<file path="src/rtl/byte_word_packer.sv">
// Packs a stream of DATA_W-bit lanes into OUT_W-bit words, first lane in the MSBs.
// A byte marked in_last flushes a partial word; out_keep marks which lanes hold data.
module byte_word_packer #(
  parameter int DATA_W         = 8,
  parameter int BYTES_PER_WORD = 4
) (
  input  logic                      clk,
  input  logic                      rst,
  input  logic [DATA_W-1:0]         in_data,
  input  logic                      in_valid,
  input  logic                      in_last,
  output logic                      in_ready,
  output logic [DATA_W*BYTES_PER_WORD-1:0] out_data,
  output logic [BYTES_PER_WORD-1:0] out_keep,
  output logic                      out_last,
  output logic                      out_valid,
  input  logic                      out_ready
);

  localparam int N     = BYTES_PER_WORD;
  localparam int OUT_W = DATA_W * BYTES_PER_WORD;
  localparam int IDX_W = $clog2(N);

  localparam logic [0:0] FILL = 1'b0;
  localparam logic [0:0] HOLD = 1'b1;

  logic [0:0]       state;
  logic [OUT_W-1:0] acc;
  logic [IDX_W-1:0] idx;
  logic [OUT_W-1:0] merged;
  logic [N-1:0]     keep_next;
  logic             in_xfer;
  logic             out_xfer;
  logic             complete;

  assign out_valid = (state == HOLD);
  assign in_ready  = !out_valid || out_ready;
  assign in_xfer   = in_valid && in_ready;
  assign out_xfer  = out_valid && out_ready;
  assign complete  = in_xfer && (in_last || (idx == IDX_W'(N - 1)));

  // Lanes past idx are still zero in acc, so merging only inserts the current lane.
  always_comb begin
    merged    = acc;
    keep_next = '0;
    for (int k = 0; k < N; k++) begin
      if (k == int'(idx)) merged[OUT_W-1-k*DATA_W -: DATA_W] = in_data;
      keep_next[N-1-k] = (k <= int'(idx));
    end
  end

  // A completing byte overwrites any word being taken in the same cycle, keeping HOLD.
  always_ff @(posedge clk) begin
    if (rst) begin
      state    <= FILL;
      acc      <= '0;
      idx      <= '0;
      out_data <= '0;
      out_keep <= '0;
      out_last <= 1'b0;
    end else if (complete) begin
      out_data <= merged;
      out_keep <= keep_next;
      out_last <= in_last;
      acc      <= '0;
      idx      <= '0;
      state    <= HOLD;
    end else begin
      if (in_xfer) begin
        acc <= merged;
        idx <= idx + IDX_W'(1);
      end
      if (out_xfer) state <= FILL;
    end
  end

endmodule

</file>
<file path="config.mk">
export PLATFORM = ihp-sg13g2
export DESIGN_NAME = byte_word_packer
export DESIGN_NICKNAME = d
export VERILOG_FILES = /design/src/rtl/byte_word_packer.sv
export SDC_FILE = /design/constraint.sdc
export NUM_CORES = 1
export LEC_CHECK = 0
export CORE_UTILIZATION = 57
export CTS_BUF_LIST = sg13g2_buf_2 sg13g2_buf_4 sg13g2_buf_8
export DETAILED_ROUTE_END_ITERATION = 8
export DONT_BUFFER_PORTS = 1
export PLACE_DENSITY = 0.84
export SLEW_MARGIN = 10
export SYNTH_ARGS = -nofsm -noshare
export SYNTH_HDL_FRONTEND = slang
export SYNTH_SLANG_ARGS = --single-unit
</file>
<file path="constraint.sdc">
create_clock -name clk -period 1 [get_ports clk]
set_input_delay 0.2 -clock clk [delete_from_list [all_inputs] [get_ports clk]]
set_output_delay 0.2 -clock clk [all_outputs]
set_load 0.03 [all_outputs]
</file>
==> results of run 1 <==
==> cells by family (layout without fill, tap and decap cells) <==
family,count (synthesis),count (layout)
compound gates,18,18
buf+inv,37,73
flops,72,72
mux,56,56
other cells,1,72
simple gates,146,146
==> placed cells by master (no fill, tap or decap) <==
cell / count
a21o_1: 1
a21oi_1: 14
a21oi_2: 1
a221oi_1: 1
and2_1: 24
and3_2: 1
buf_1: 6
buf_2: 14
buf_4: 9
buf_8: 24
dfrbpq_1: 70
dfrbpq_2: 2
inv_1: 20
mux2_1: 56
nand2_1: 7
nand2b_1: 2
nand3_1: 6
nand4_1: 2
nor2_1: 62
nor2_2: 4
nor2b_2: 2
nor3_1: 29
nor3_2: 3
o21ai_1: 1
or2_1: 2
or3_1: 1
or4_1: 1
tiehi: 72
==> stage by stage <==
stage               setup TNS [ns]  std cells
finish                           0        437
global route                -0.440        437
CTS                       -0.00373        435
detailed placement          -0.269        409
global placement                 0        409
floorplan                        0        401
==> layout make-up <==
class / instances / area [sq um]
flip-flops and latches: 72 / 3530
inverters: 12 / 65.3
multi-input cells: 220 / 2450
clock inverters: 8 / 43.5
repair buffers: 36 / 475
tie cells: 72 / 523
fillers: 483 / 3250
clock buffers: 17 / 392
==> sequential cells by signal, indices dropped and copies added (netlist names) <==
register   cells
out_last       1
idx            2
out_valid      1
out_keep       4
acc           32
out_data      32
==> worst max-delay path: stages (launching register included) <==
cell and delay [ns]:
dfrbpq_1 0.18, nand2b_1 0.07, buf_2 0.10, and3_2 0.13, buf_4 0.09, nor2_2 0.08, buf_4 0.13, and2_1 0.09
==> layer usage <==
| layer | routed length, microns | share of wire | vias to the layer above | track usage |
|---|---|---|---|---|
| Metal4 | 292 | 0.027 | 2 | 0 |
| Metal5 | 12 | 0.0011 | - | 0 |
| Metal2 | 5810 | 0.53 | 1146 | 0.209 |
| Metal1 | - | - | 1287 | - |
| Metal3 | 4860 | 0.44 | 61 | 0.124 |
==> worst min path at each step <==
stage               slack (ns)                   endpoint
detailed placement        0.28   out_keep[3]$_SDFFE_PP0P_
finish                   -0.07        idx[0]$_SDFFE_PP0P_
global placement          0.28   out_keep[3]$_SDFFE_PP0P_
global route             -0.09   out_data[3]$_SDFFE_PP0P_
CTS                      -0.07  out_data[24]$_SDFFE_PP0P_
floorplan                 0.27        acc[0]$_SDFFE_PP0P_
==> repair_timing <==
item	4_1_cts	5_1_grt
setup buffers	1	2
pin swaps	3	5
gates resized for setup	6	19
endpoints found under the hold margin	40	40
endpoints found under the setup margin	27	56
==> power breakdown <==
part	internal (mW)	switching, mW
registers	4.04	0.130
logic	0.196	0.197
clock network	1.23	0.783
total	5.46	1.11
==> impl_metrics.yaml, run 1 <==
outcome:
  outcome: "complete, but fails checks"
  failed_checks: "negative hold slack, max-fanout violations"
logic_synthesis:
  ys_top_cells_by_count: "dfrbpq_1 (72), nor2_1 (64), mux2_1 (56), nor3_1 (32), and2_1 (24)"
  ys_types: 26
  synth_most_common_cell: "dfrbpq_1"
  synth_compound_area_frac: 0.0272
  synth_comb_area_leader: "simple AND/OR/NAND/NOR gates"
  yosysSeqAreaShare: 0.556
  ys_ff_latch: 72
  syn_area_sq_um: 6350
  synth_area_leader_cell: "dfrbpq_1"
  synth.top_cells.by_area: "dfrbpq_1 (56%), mux2_1 (16%), nor2_1 (7.3%)"
  synthSimpleGateAreaFrac: 0.193
  synth.area.mux_share: 0.160
  synth_xor_area_frac: 0
  syn_inst: 330
  yosysWarningCount: 1
  avgSynthCellArea_sq_um: 19.2
  synth_ff_type: "dfrbpq_1"
  yosysTopAreaCellShare: 0.556
timing:
  min_period_ns: 0.991
  fin_skew_ns: 0.00476
  max_freq_mhz: 1010
  fin_ws_ns: 0.00927
  worst_slew_margin_rel: 0.926
  period_share: 0.991
  drv_fanout: 1
  whs_ns: -0.0694
  rsz0062_at_grt: "true"
  hold_viol: 40
  setup_viol: 0
  slew_viol_final: 0
  worst_slew_pin_slew_ns: 0.186
power_and_ir_drop:
  power_density_nw_per_um2: 880
  vdd_drop_max_uv: 9220
  total_power_mw: 6.58
  p_leak_nw: 250
die:
  die_y_microns: 141
  std_cell_rows: 27
  coreArea_sq_um: 10700
  io_pins: 52
  start_util: 0.592
  die_w_microns: 141
  die-area_sq_um: 19700
  nWellTaps: 0
place:
  portBuffers: 0
  dp_slack_ns: -0.0383
  placed_area_sq_um: 6920
  place.gp.congestion: 0.468
  dpl.hpwl_mm: 8.07
cells_and_area:
  utilization: 0.697
  nNetsFinal: 444
  syn2layout_area_growth_pct: 17.8
  drive_gt1_frac: 0.137
  design_area_sq_um: 7480
  antennaDiodeCount: 0
global_route:
  overflow: 0
  grt_max_degree: 43
  grt_pass1_vias: 2664
  track_usage: 0.0808
  antenna_found_initial: 0
  grt_pass1_wl_mm: 17.6
detailed_routing:
  vias: 2496
  routedWlPerCell_microns: 25.1
  wirelength_mm: 11.0
  drt-vias-per-instance: 5.71
  ant_nets: 0
  first_pass_iters: 5
  drc: 0
  dr.first_iter.drc_count: 95
min_path:
  hold_depth: 1
  hold_path_class: "in -> reg"
  min-delay-start: "rst"
critical_path:
  cp_max_fo: 8
  startpoint: "out_valid$_SDFFE_PP0P_"
  reg2reg_to: "acc[18]$_SDFFE_PP0P_"
  start_kind: "flip-flop"
  crit_end: "acc[18]$_SDFFE_PP0P_"
  required_ns: 1.21
  crit_type: "reg -> reg"
  cp-end-kind: "flip-flop"
  r2r_cells: 7
  r2r-start: "out_valid$_SDFFE_PP0P_"
  reg2reg_slack_ns: 0.009
  arrival_ns: 1.20
clocking:
  clk_pin_slew_ns: 0.03
  clockRootBuffer: "buf_4"
  cts_made_buffers: 17
  clkSinkCount: 72
  htreeDepth: 4
  clk_path_buf_depth: 2
  insertion_delay_ns: 0.33
  cts_tree: "built"
run:
  max_cap_violations: 0
(Power assumes the default switching activity.)
==> run 2: changes to the inputs <==
--- a/config.mk
+++ b/config.mk
@@ -5,11 +5,13 @@
 export SDC_FILE = /design/constraint.sdc
 export NUM_CORES = 1
 export LEC_CHECK = 0
-export CORE_UTILIZATION = 57
+export ABC_AREA = 1
+export CORE_UTILIZATION = 45
 export CTS_BUF_LIST = sg13g2_buf_2 sg13g2_buf_4 sg13g2_buf_8
 export DETAILED_ROUTE_END_ITERATION = 8
 export DONT_BUFFER_PORTS = 1
-export PLACE_DENSITY = 0.84
+export PLACE_DENSITY = 0.69
+export REMOVE_ABC_BUFFERS = 1
 export SLEW_MARGIN = 10
 export SYNTH_ARGS = -nofsm -noshare
 export SYNTH_HDL_FRONTEND = slang
==> impl_metrics.yaml, run 2 <==
place:
  place.gp.congestion: 0.514
  portBuffers: 0
  dp_slack_ns: -0.0803
  dpl.hpwl_mm: 9.59
logic_synthesis:
  synth_most_common_cell: "nand2_1"
  ys_top_cells_by_count: "nand2_1 (154), dfrbpq_1 (72), nand2b_1 (50), nor2b_1 (40), inv_1 (29)"
  ys_ff_latch: 72
  avgSynthCellArea_sq_um: 14.6
  ys_types: 21
  synth_area_leader_cell: "dfrbpq_1"
  yosysTopAreaCellShare: 0.519
  yosysSeqAreaShare: 0.519
  synth_ff_type: "dfrbpq_1"
  yosysWarningCount: 1
  syn_inst: 464
  syn_area_sq_um: 6800
  synth.top_cells.by_area: "dfrbpq_1 (52%), nand2_1 (16%), nand2b_1 (6.7%)"
timing:
  fin_skew_ns: 0.00867
  slew_viol_final: 0
  hold_viol: 0
  rsz0062_at_grt: "true"
  drv_fanout: 1
  max_freq_mhz: 1050
  whs_ns: 0.0706
  worst_slew_margin_rel: 0.918
  fin_setup_tns_ns: 0
  min_period_ns: 0.951
  period_share: 0.951
  worst_slew_pin_slew_ns: 0.207
  setup_viol: 0
  fin_ws_ns: 0.0494
critical_path:
  start_kind: "flip-flop"
  cp-end-kind: "flip-flop"
  required_ns: 1.21
  crit_type: "reg -> reg"
  reg2reg_slack_ns: 0.05
  cp_max_fo: 8
  r2r-start: "idx[1]$_SDFFE_PP0P_"
  reg2reg_to: "acc[2]$_SDFFE_PP0P_"
  r2r_cells: 7
  arrival_ns: 1.16
min_path:
  min_to: "acc[30]$_SDFFE_PP0P_"
  hold_path_class: "in -> reg"
  hold_depth: 4
  min-delay-start: "rst"
outcome:
  failed_checks: "max-fanout violations"
  outcome: "complete, but fails checks"
die:
  die-area_sq_um: 24900
  io_pins: 52
  die_y_microns: 158
  coreArea_sq_um: 14800
  nWellTaps: 0
  std_cell_rows: 32
  start_util: 0.459
  die_w_microns: 158
cells_and_area:
  nNetsFinal: 612
  fillCellCount: 848
  reg_top3: "acc: 32 flops, out_data: 32 flops, out_keep: 4 flops"
  antennaDiodeCount: 0
  layout_common_cells: "nand2_1 (152), tiehi (72), dfrbpq_1 (69), nand2b_1 (50), nor2b_1 (40)"
  mostFrequentLayoutCell: "nand2_1"
  drive_gt1_frac: 0.139
  syn2layout_area_growth_pct: 22.0
clocking:
  clkSinkCount: 72
  clk_path_buf_depth: 2
  insertion_delay_ns: 0.34
  clockRootBuffer: "buf_4"
  clk_pin_slew_ns: 0.03
  cts_made_buffers: 17
  htreeDepth: 4
  cts_tree: "built"
detailed_routing:
  routedWlPerCell_microns: 20.5
  drc: 0
  drt-vias-per-instance: 4.99
  first_pass_iters: 4
  vias: 3018
  ant_nets: 0
  dr.first_iter.drc_count: 147
  wirelength_mm: 12.4
global_route:
  grt_pass1_wl_mm: 20.1
  grt_pass1_vias: 3256
  antenna_found_initial: 0
  track_usage: 0.0732
  overflow: 0
  grt_max_degree: 17
power_and_ir_drop:
  p_leak_nw: 446
  power_density_nw_per_um2: 832
  total_power_mw: 6.90
  vdd_drop_max_uv: 13800
run:
  max_cap_violations: 0
## run 2: cell types whose count changed after synthesis, moves of 3 or more
cell / change
nand2_1: +147
nand2_2: +4
nor2_1: -40
o21ai_1: +8
nand2b_1: +48
inv_1: +17
nor2b_1: +40
a21oi_1: -4
mux2_1: -56
a21oi_2: +20
and2_1: -24
buf_8: -3
nor3_1: -24
nand3_1: +10
## run 2: report_power, final
group / switching [mW] / internal (mW) / total, mW
sequential: 0.140 / 4.08 / 4.22
clock: 0.805 / 1.23 / 2.03
combinational: 0.351 / 0.295 / 0.646
## run 2: layout make-up
cell class                 instances  area, sq um  share of cell area
clock buffer                      17          392              0.0473
multi-input combinational        339         2900               0.350
sequential                        72         3530               0.426
timing repair buffer              66          726              0.0875
inverter                          31          176              0.0212
clock inverter                     8         43.5             0.00525
tie                               72          523              0.0630
## run 2: routing by layer
metal	track usage	routed length [microns]	part of all wire	vias up
Metal1	-	-	-	1693
Metal2	0.181	6620	0.53	1275
Metal4	0	282	0.023	2
Metal5	0	6	0.00048	-
Metal3	0.119	5490	0.44	48
## run 2: worst max-delay path by stage
stage | from | to | slack [ns]
after floorplan | out_valid$_SDFFE_PP0P_ | acc[0]$_SDFFE_PP0P_ | -1.11
after global placement | idx[0]$_SDFFE_PP0P_ | out_data[10]$_SDFFE_PP0P_ | -0.04
after detailed placement | idx[0]$_SDFFE_PP0P_ | out_data[21]$_SDFFE_PP0P_ | -0.08
after CTS | out_valid$_SDFFE_PP0P_ | in_ready | 0.007
after global routing | idx[1]$_SDFFE_PP0P_ | out_data[10]$_SDFFE_PP0P_ | -0.03
final | idx[1]$_SDFFE_PP0P_ | acc[2]$_SDFFE_PP0P_ | 0.05
## run 2: worst max-delay path, stage by stage, from the launching register on
cell      delay (ns)
dfrbpq_2        0.22
a21oi_1         0.09
nor2_1          0.07
buf_2           0.10
nor2_2          0.11
inv_4           0.07
buf_4           0.10
a21oi_1         0.07
## run 2: cell families (layout without fill, tap and decap cells)
group / count (synthesis) / after routing / synth area share
AOI/OAI and AO/OA: 40 / 40 / 0.0694
xor gates and xnor gates: 1 / 1 / 0.00214
buffers and inverters: 52 / 122 / 0.0566
DFF: 72 / 72 / 0.519
other: 1 / 72 / 0.00107
and+or+nand+nor: 298 / 298 / 0.352
## run 2: metrics by stage
step | instance area [sq um] | cells | utilization
floorplan | 7100 | 514 | -
global placement | 7670 | 571 | 0.518
detailed placement | 7670 | 571 | 0.518
CTS | 8170 | 599 | 0.552
global route | 8290 | 605 | 0.560
finish | 8290 | 605 | 0.560
## run 2: timing repair
action                                  in CTS  in global routing
hold endpoints to repair                     4                  0
gates cloned                                 0                  0
endpoints found under the setup margin      37                 45
setup buffers                                1                  6
pin swaps                                    1                  3
hold buffers                                 2                  0
gates resized for setup                      6                 18
==> run 3: changes to the inputs <==
==> constraint.sdc (replaced) <==
create_clock -name clk -period 1 [get_ports clk]
set_input_delay 0.15 -clock clk [delete_from_list [all_inputs] [get_ports clk]]
set_output_delay 0.15 -clock clk [all_outputs]
set_load 0.03 [all_outputs]
==> impl_metrics.yaml, run 3 (synthesized netlist as in run 2, its figures left out) <==
outcome:
  outcome: "complete, but fails checks"
  failed_checks: "max-fanout violations"
critical_path:
  cp_cell_sequence: "nand2_2 > nand2_2 > nor2_1 > buf_2 > nor2_2 > inv_4 > buf_4 > a21oi_1"
  crit_top_cell: "nand2_2"
  crit_type: "reg -> reg"
  worst_path_max_delay_cell: "dfrbpq_2"
  cp_max_fo: 5
  cp-end-kind: "flip-flop"
  required_ns: 1.21
  critPathMaxStageDelay_ns: 0.20
  start_kind: "flip-flop"
  arrival_ns: 1.15
power_and_ir_drop:
  p_switching_mw: 1.29
  vdd_drop_max_uv: 10100
  p_leak_nw: 446
  switching_share: 0.187
  internal_power_mw: 5.59
  power_density_nw_per_um2: 838
  seq_power_share: 0.613
  clockPowerShare: 0.294
  power_frac_comb: 0.093
clocking:
  clockRootBuffer: "buf_4"
  cts_made_buffers: 17
  clk_path_buf_depth: 2
  clkSinkCount: 72
  htreeDepth: 4
  clk_pin_slew_ns: 0.03
  insertion_delay_ns: 0.34
  cts_tree: "built"
cells_and_area:
  layout_common_cells: "nand2_1 (152), tiehi (72), dfrbpq_1 (69), nand2b_1 (50), nor2b_1 (40)"
  mostFrequentLayoutCell: "nand2_1"
  nNetsFinal: 609
  drive_gt1_frac: 0.136
  antennaDiodeCount: 0
  syn2layout_area_growth_pct: 20.8
  reg_top3: "acc: 32 flops, out_data: 32 flops, out_keep: 4 flops"
timing:
  hold_viol: 0
  max_freq_mhz: 1060
  min_period_ns: 0.945
  worst_slew_margin_rel: 0.913
  whs_ns: 0.0356
  setup_viol: 0
  fin_setup_tns_ns: 0
  slew_viol_final: 0
  rsz0062_at_grt: "true"
  fin_skew_ns: 0.00441
  worst_slew_pin_slew_ns: 0.218
  drv_fanout: 1
  period_share: 0.945
die:
  die_w_microns: 158
  coreArea_sq_um: 14800
  die-area_sq_um: 24900
  die_y_microns: 158
  nWellTaps: 0
  start_util: 0.459
  std_cell_rows: 32
  io_pins: 52
global_route:
  antenna_found_initial: 0
  grt_max_degree: 17
  track_usage: 0.0728
  grt_pass1_wl_mm: 20.2
  grt_pass1_vias: 3241
  overflow: 0
detailed_routing:
  routedLengthmetal2_mm: 6.76
  drt-vias-per-instance: 5.10
  drc: 0
  vias: 3068
  dr.first_iter.drc_count: 164
  first_pass_iters: 4
  routed-wl-metal4_microns: 284
  ant_nets: 0
  routedWlPerCell_microns: 20.8
  wirelength_mm: 12.5
  top_layer_used: "Metal4"
  dr_wl_metal3_mm: 5.48
place:
  portBuffers: 0
  place.gp.congestion: 0.506
  dpl.hpwl_mm: 9.60
min_path:
  hold_path_class: "in -> reg"
run:
  max_cap_violations: 0
-- run 3: cell types whose count changed in the layout (fill, tap and decap cells not counted) --
cell,previous run,this run
buf_2,13,17
buf_4,9,6
buf_8,25,22
buf_1,34,33
-- run 3: power groups by stage --
stage | combinational (mW) | clock, mW | sequential, mW
2_1_floorplan | 0.410 | 0 | 4.24
3_3_place_gp | 0.584 | 0 | 4.26
3_5_place_dp | 0.593 | 0 | 4.26
4_1_cts | 0.607 | 2.06 | 4.22
5_1_grt | 0.723 | 2.18 | 4.23
6_report | 0.637 | 2.02 | 4.22
-- run 3: worst max-delay path: cells and delay by family (launching register included) --
| family | cells | cell delay, ns |
|---|---|---|
| simple gates | 4 | 0.29 |
| compound gates | 1 | 0.07 |
| flops | 1 | 0.20 |
| buf+inv | 3 | 0.27 |
-- run 3: path summary, 6_finish.rpt --
check,start,to,cells after the start,slack [ns]
worst max-delay path,out_valid$_SDFFE_PP0P_,acc[2]$_SDFFE_PP0P_,8,0.06
worst min-delay path,in_data[7],out_data[7]$_SDFFE_PP0P_,3,0.04
worst min register to register,acc[3]$_SDFFE_PP0P_,acc[3]$_SDFFE_PP0P_,2,0.30
worst max register to register,out_valid$_SDFFE_PP0P_,acc[2]$_SDFFE_PP0P_,8,0.06
-- run 3: layout make-up --
type / count / area [sq um]
clock buffer: 17 / 392
clock inverter: 8 / 43.5
fill: 874 / 6600
inverter: 31 / 176
multi-input combinational: 339 / 2900
sequential: 72 / 3530
tie: 72 / 523
timing repair buffer: 63 / 640
-- run 3: what timing repair did --
item                                    in CTS  in global routing
resized for setup                            5                 19
setup buffers                                0                  6
pin swaps                                    0                  1
endpoints found under the setup margin      30                 62
hold endpoints to repair                     5                  0
hold buffers                                 2                  0
-- run 3: metal layers --
layer,vias to the layer above,GRT usage
Metal3,52,0.114
Metal4,0,0
Metal1,1680,-
Metal2,1336,0.185
Metal5,-,0
-- run 3: stage by stage --
step | cell area (sq um) | setup WS (ns) | cells | util | power (mW)
3_3_place_gp | 7600 | 0.000563 | 569 | 0.513 | 4.84
5_1_grt | 8210 | -0.0161 | 602 | 0.554 | 7.14
2_1_floorplan | 7100 | -1.11 | 514 | - | 4.65
3_5_place_dp | 7600 | -0.0249 | 569 | 0.513 | 4.85
6_report | 8210 | 0.0555 | 602 | 0.554 | 6.88
4_1_cts | 8090 | 0.00445 | 596 | 0.546 | 6.89
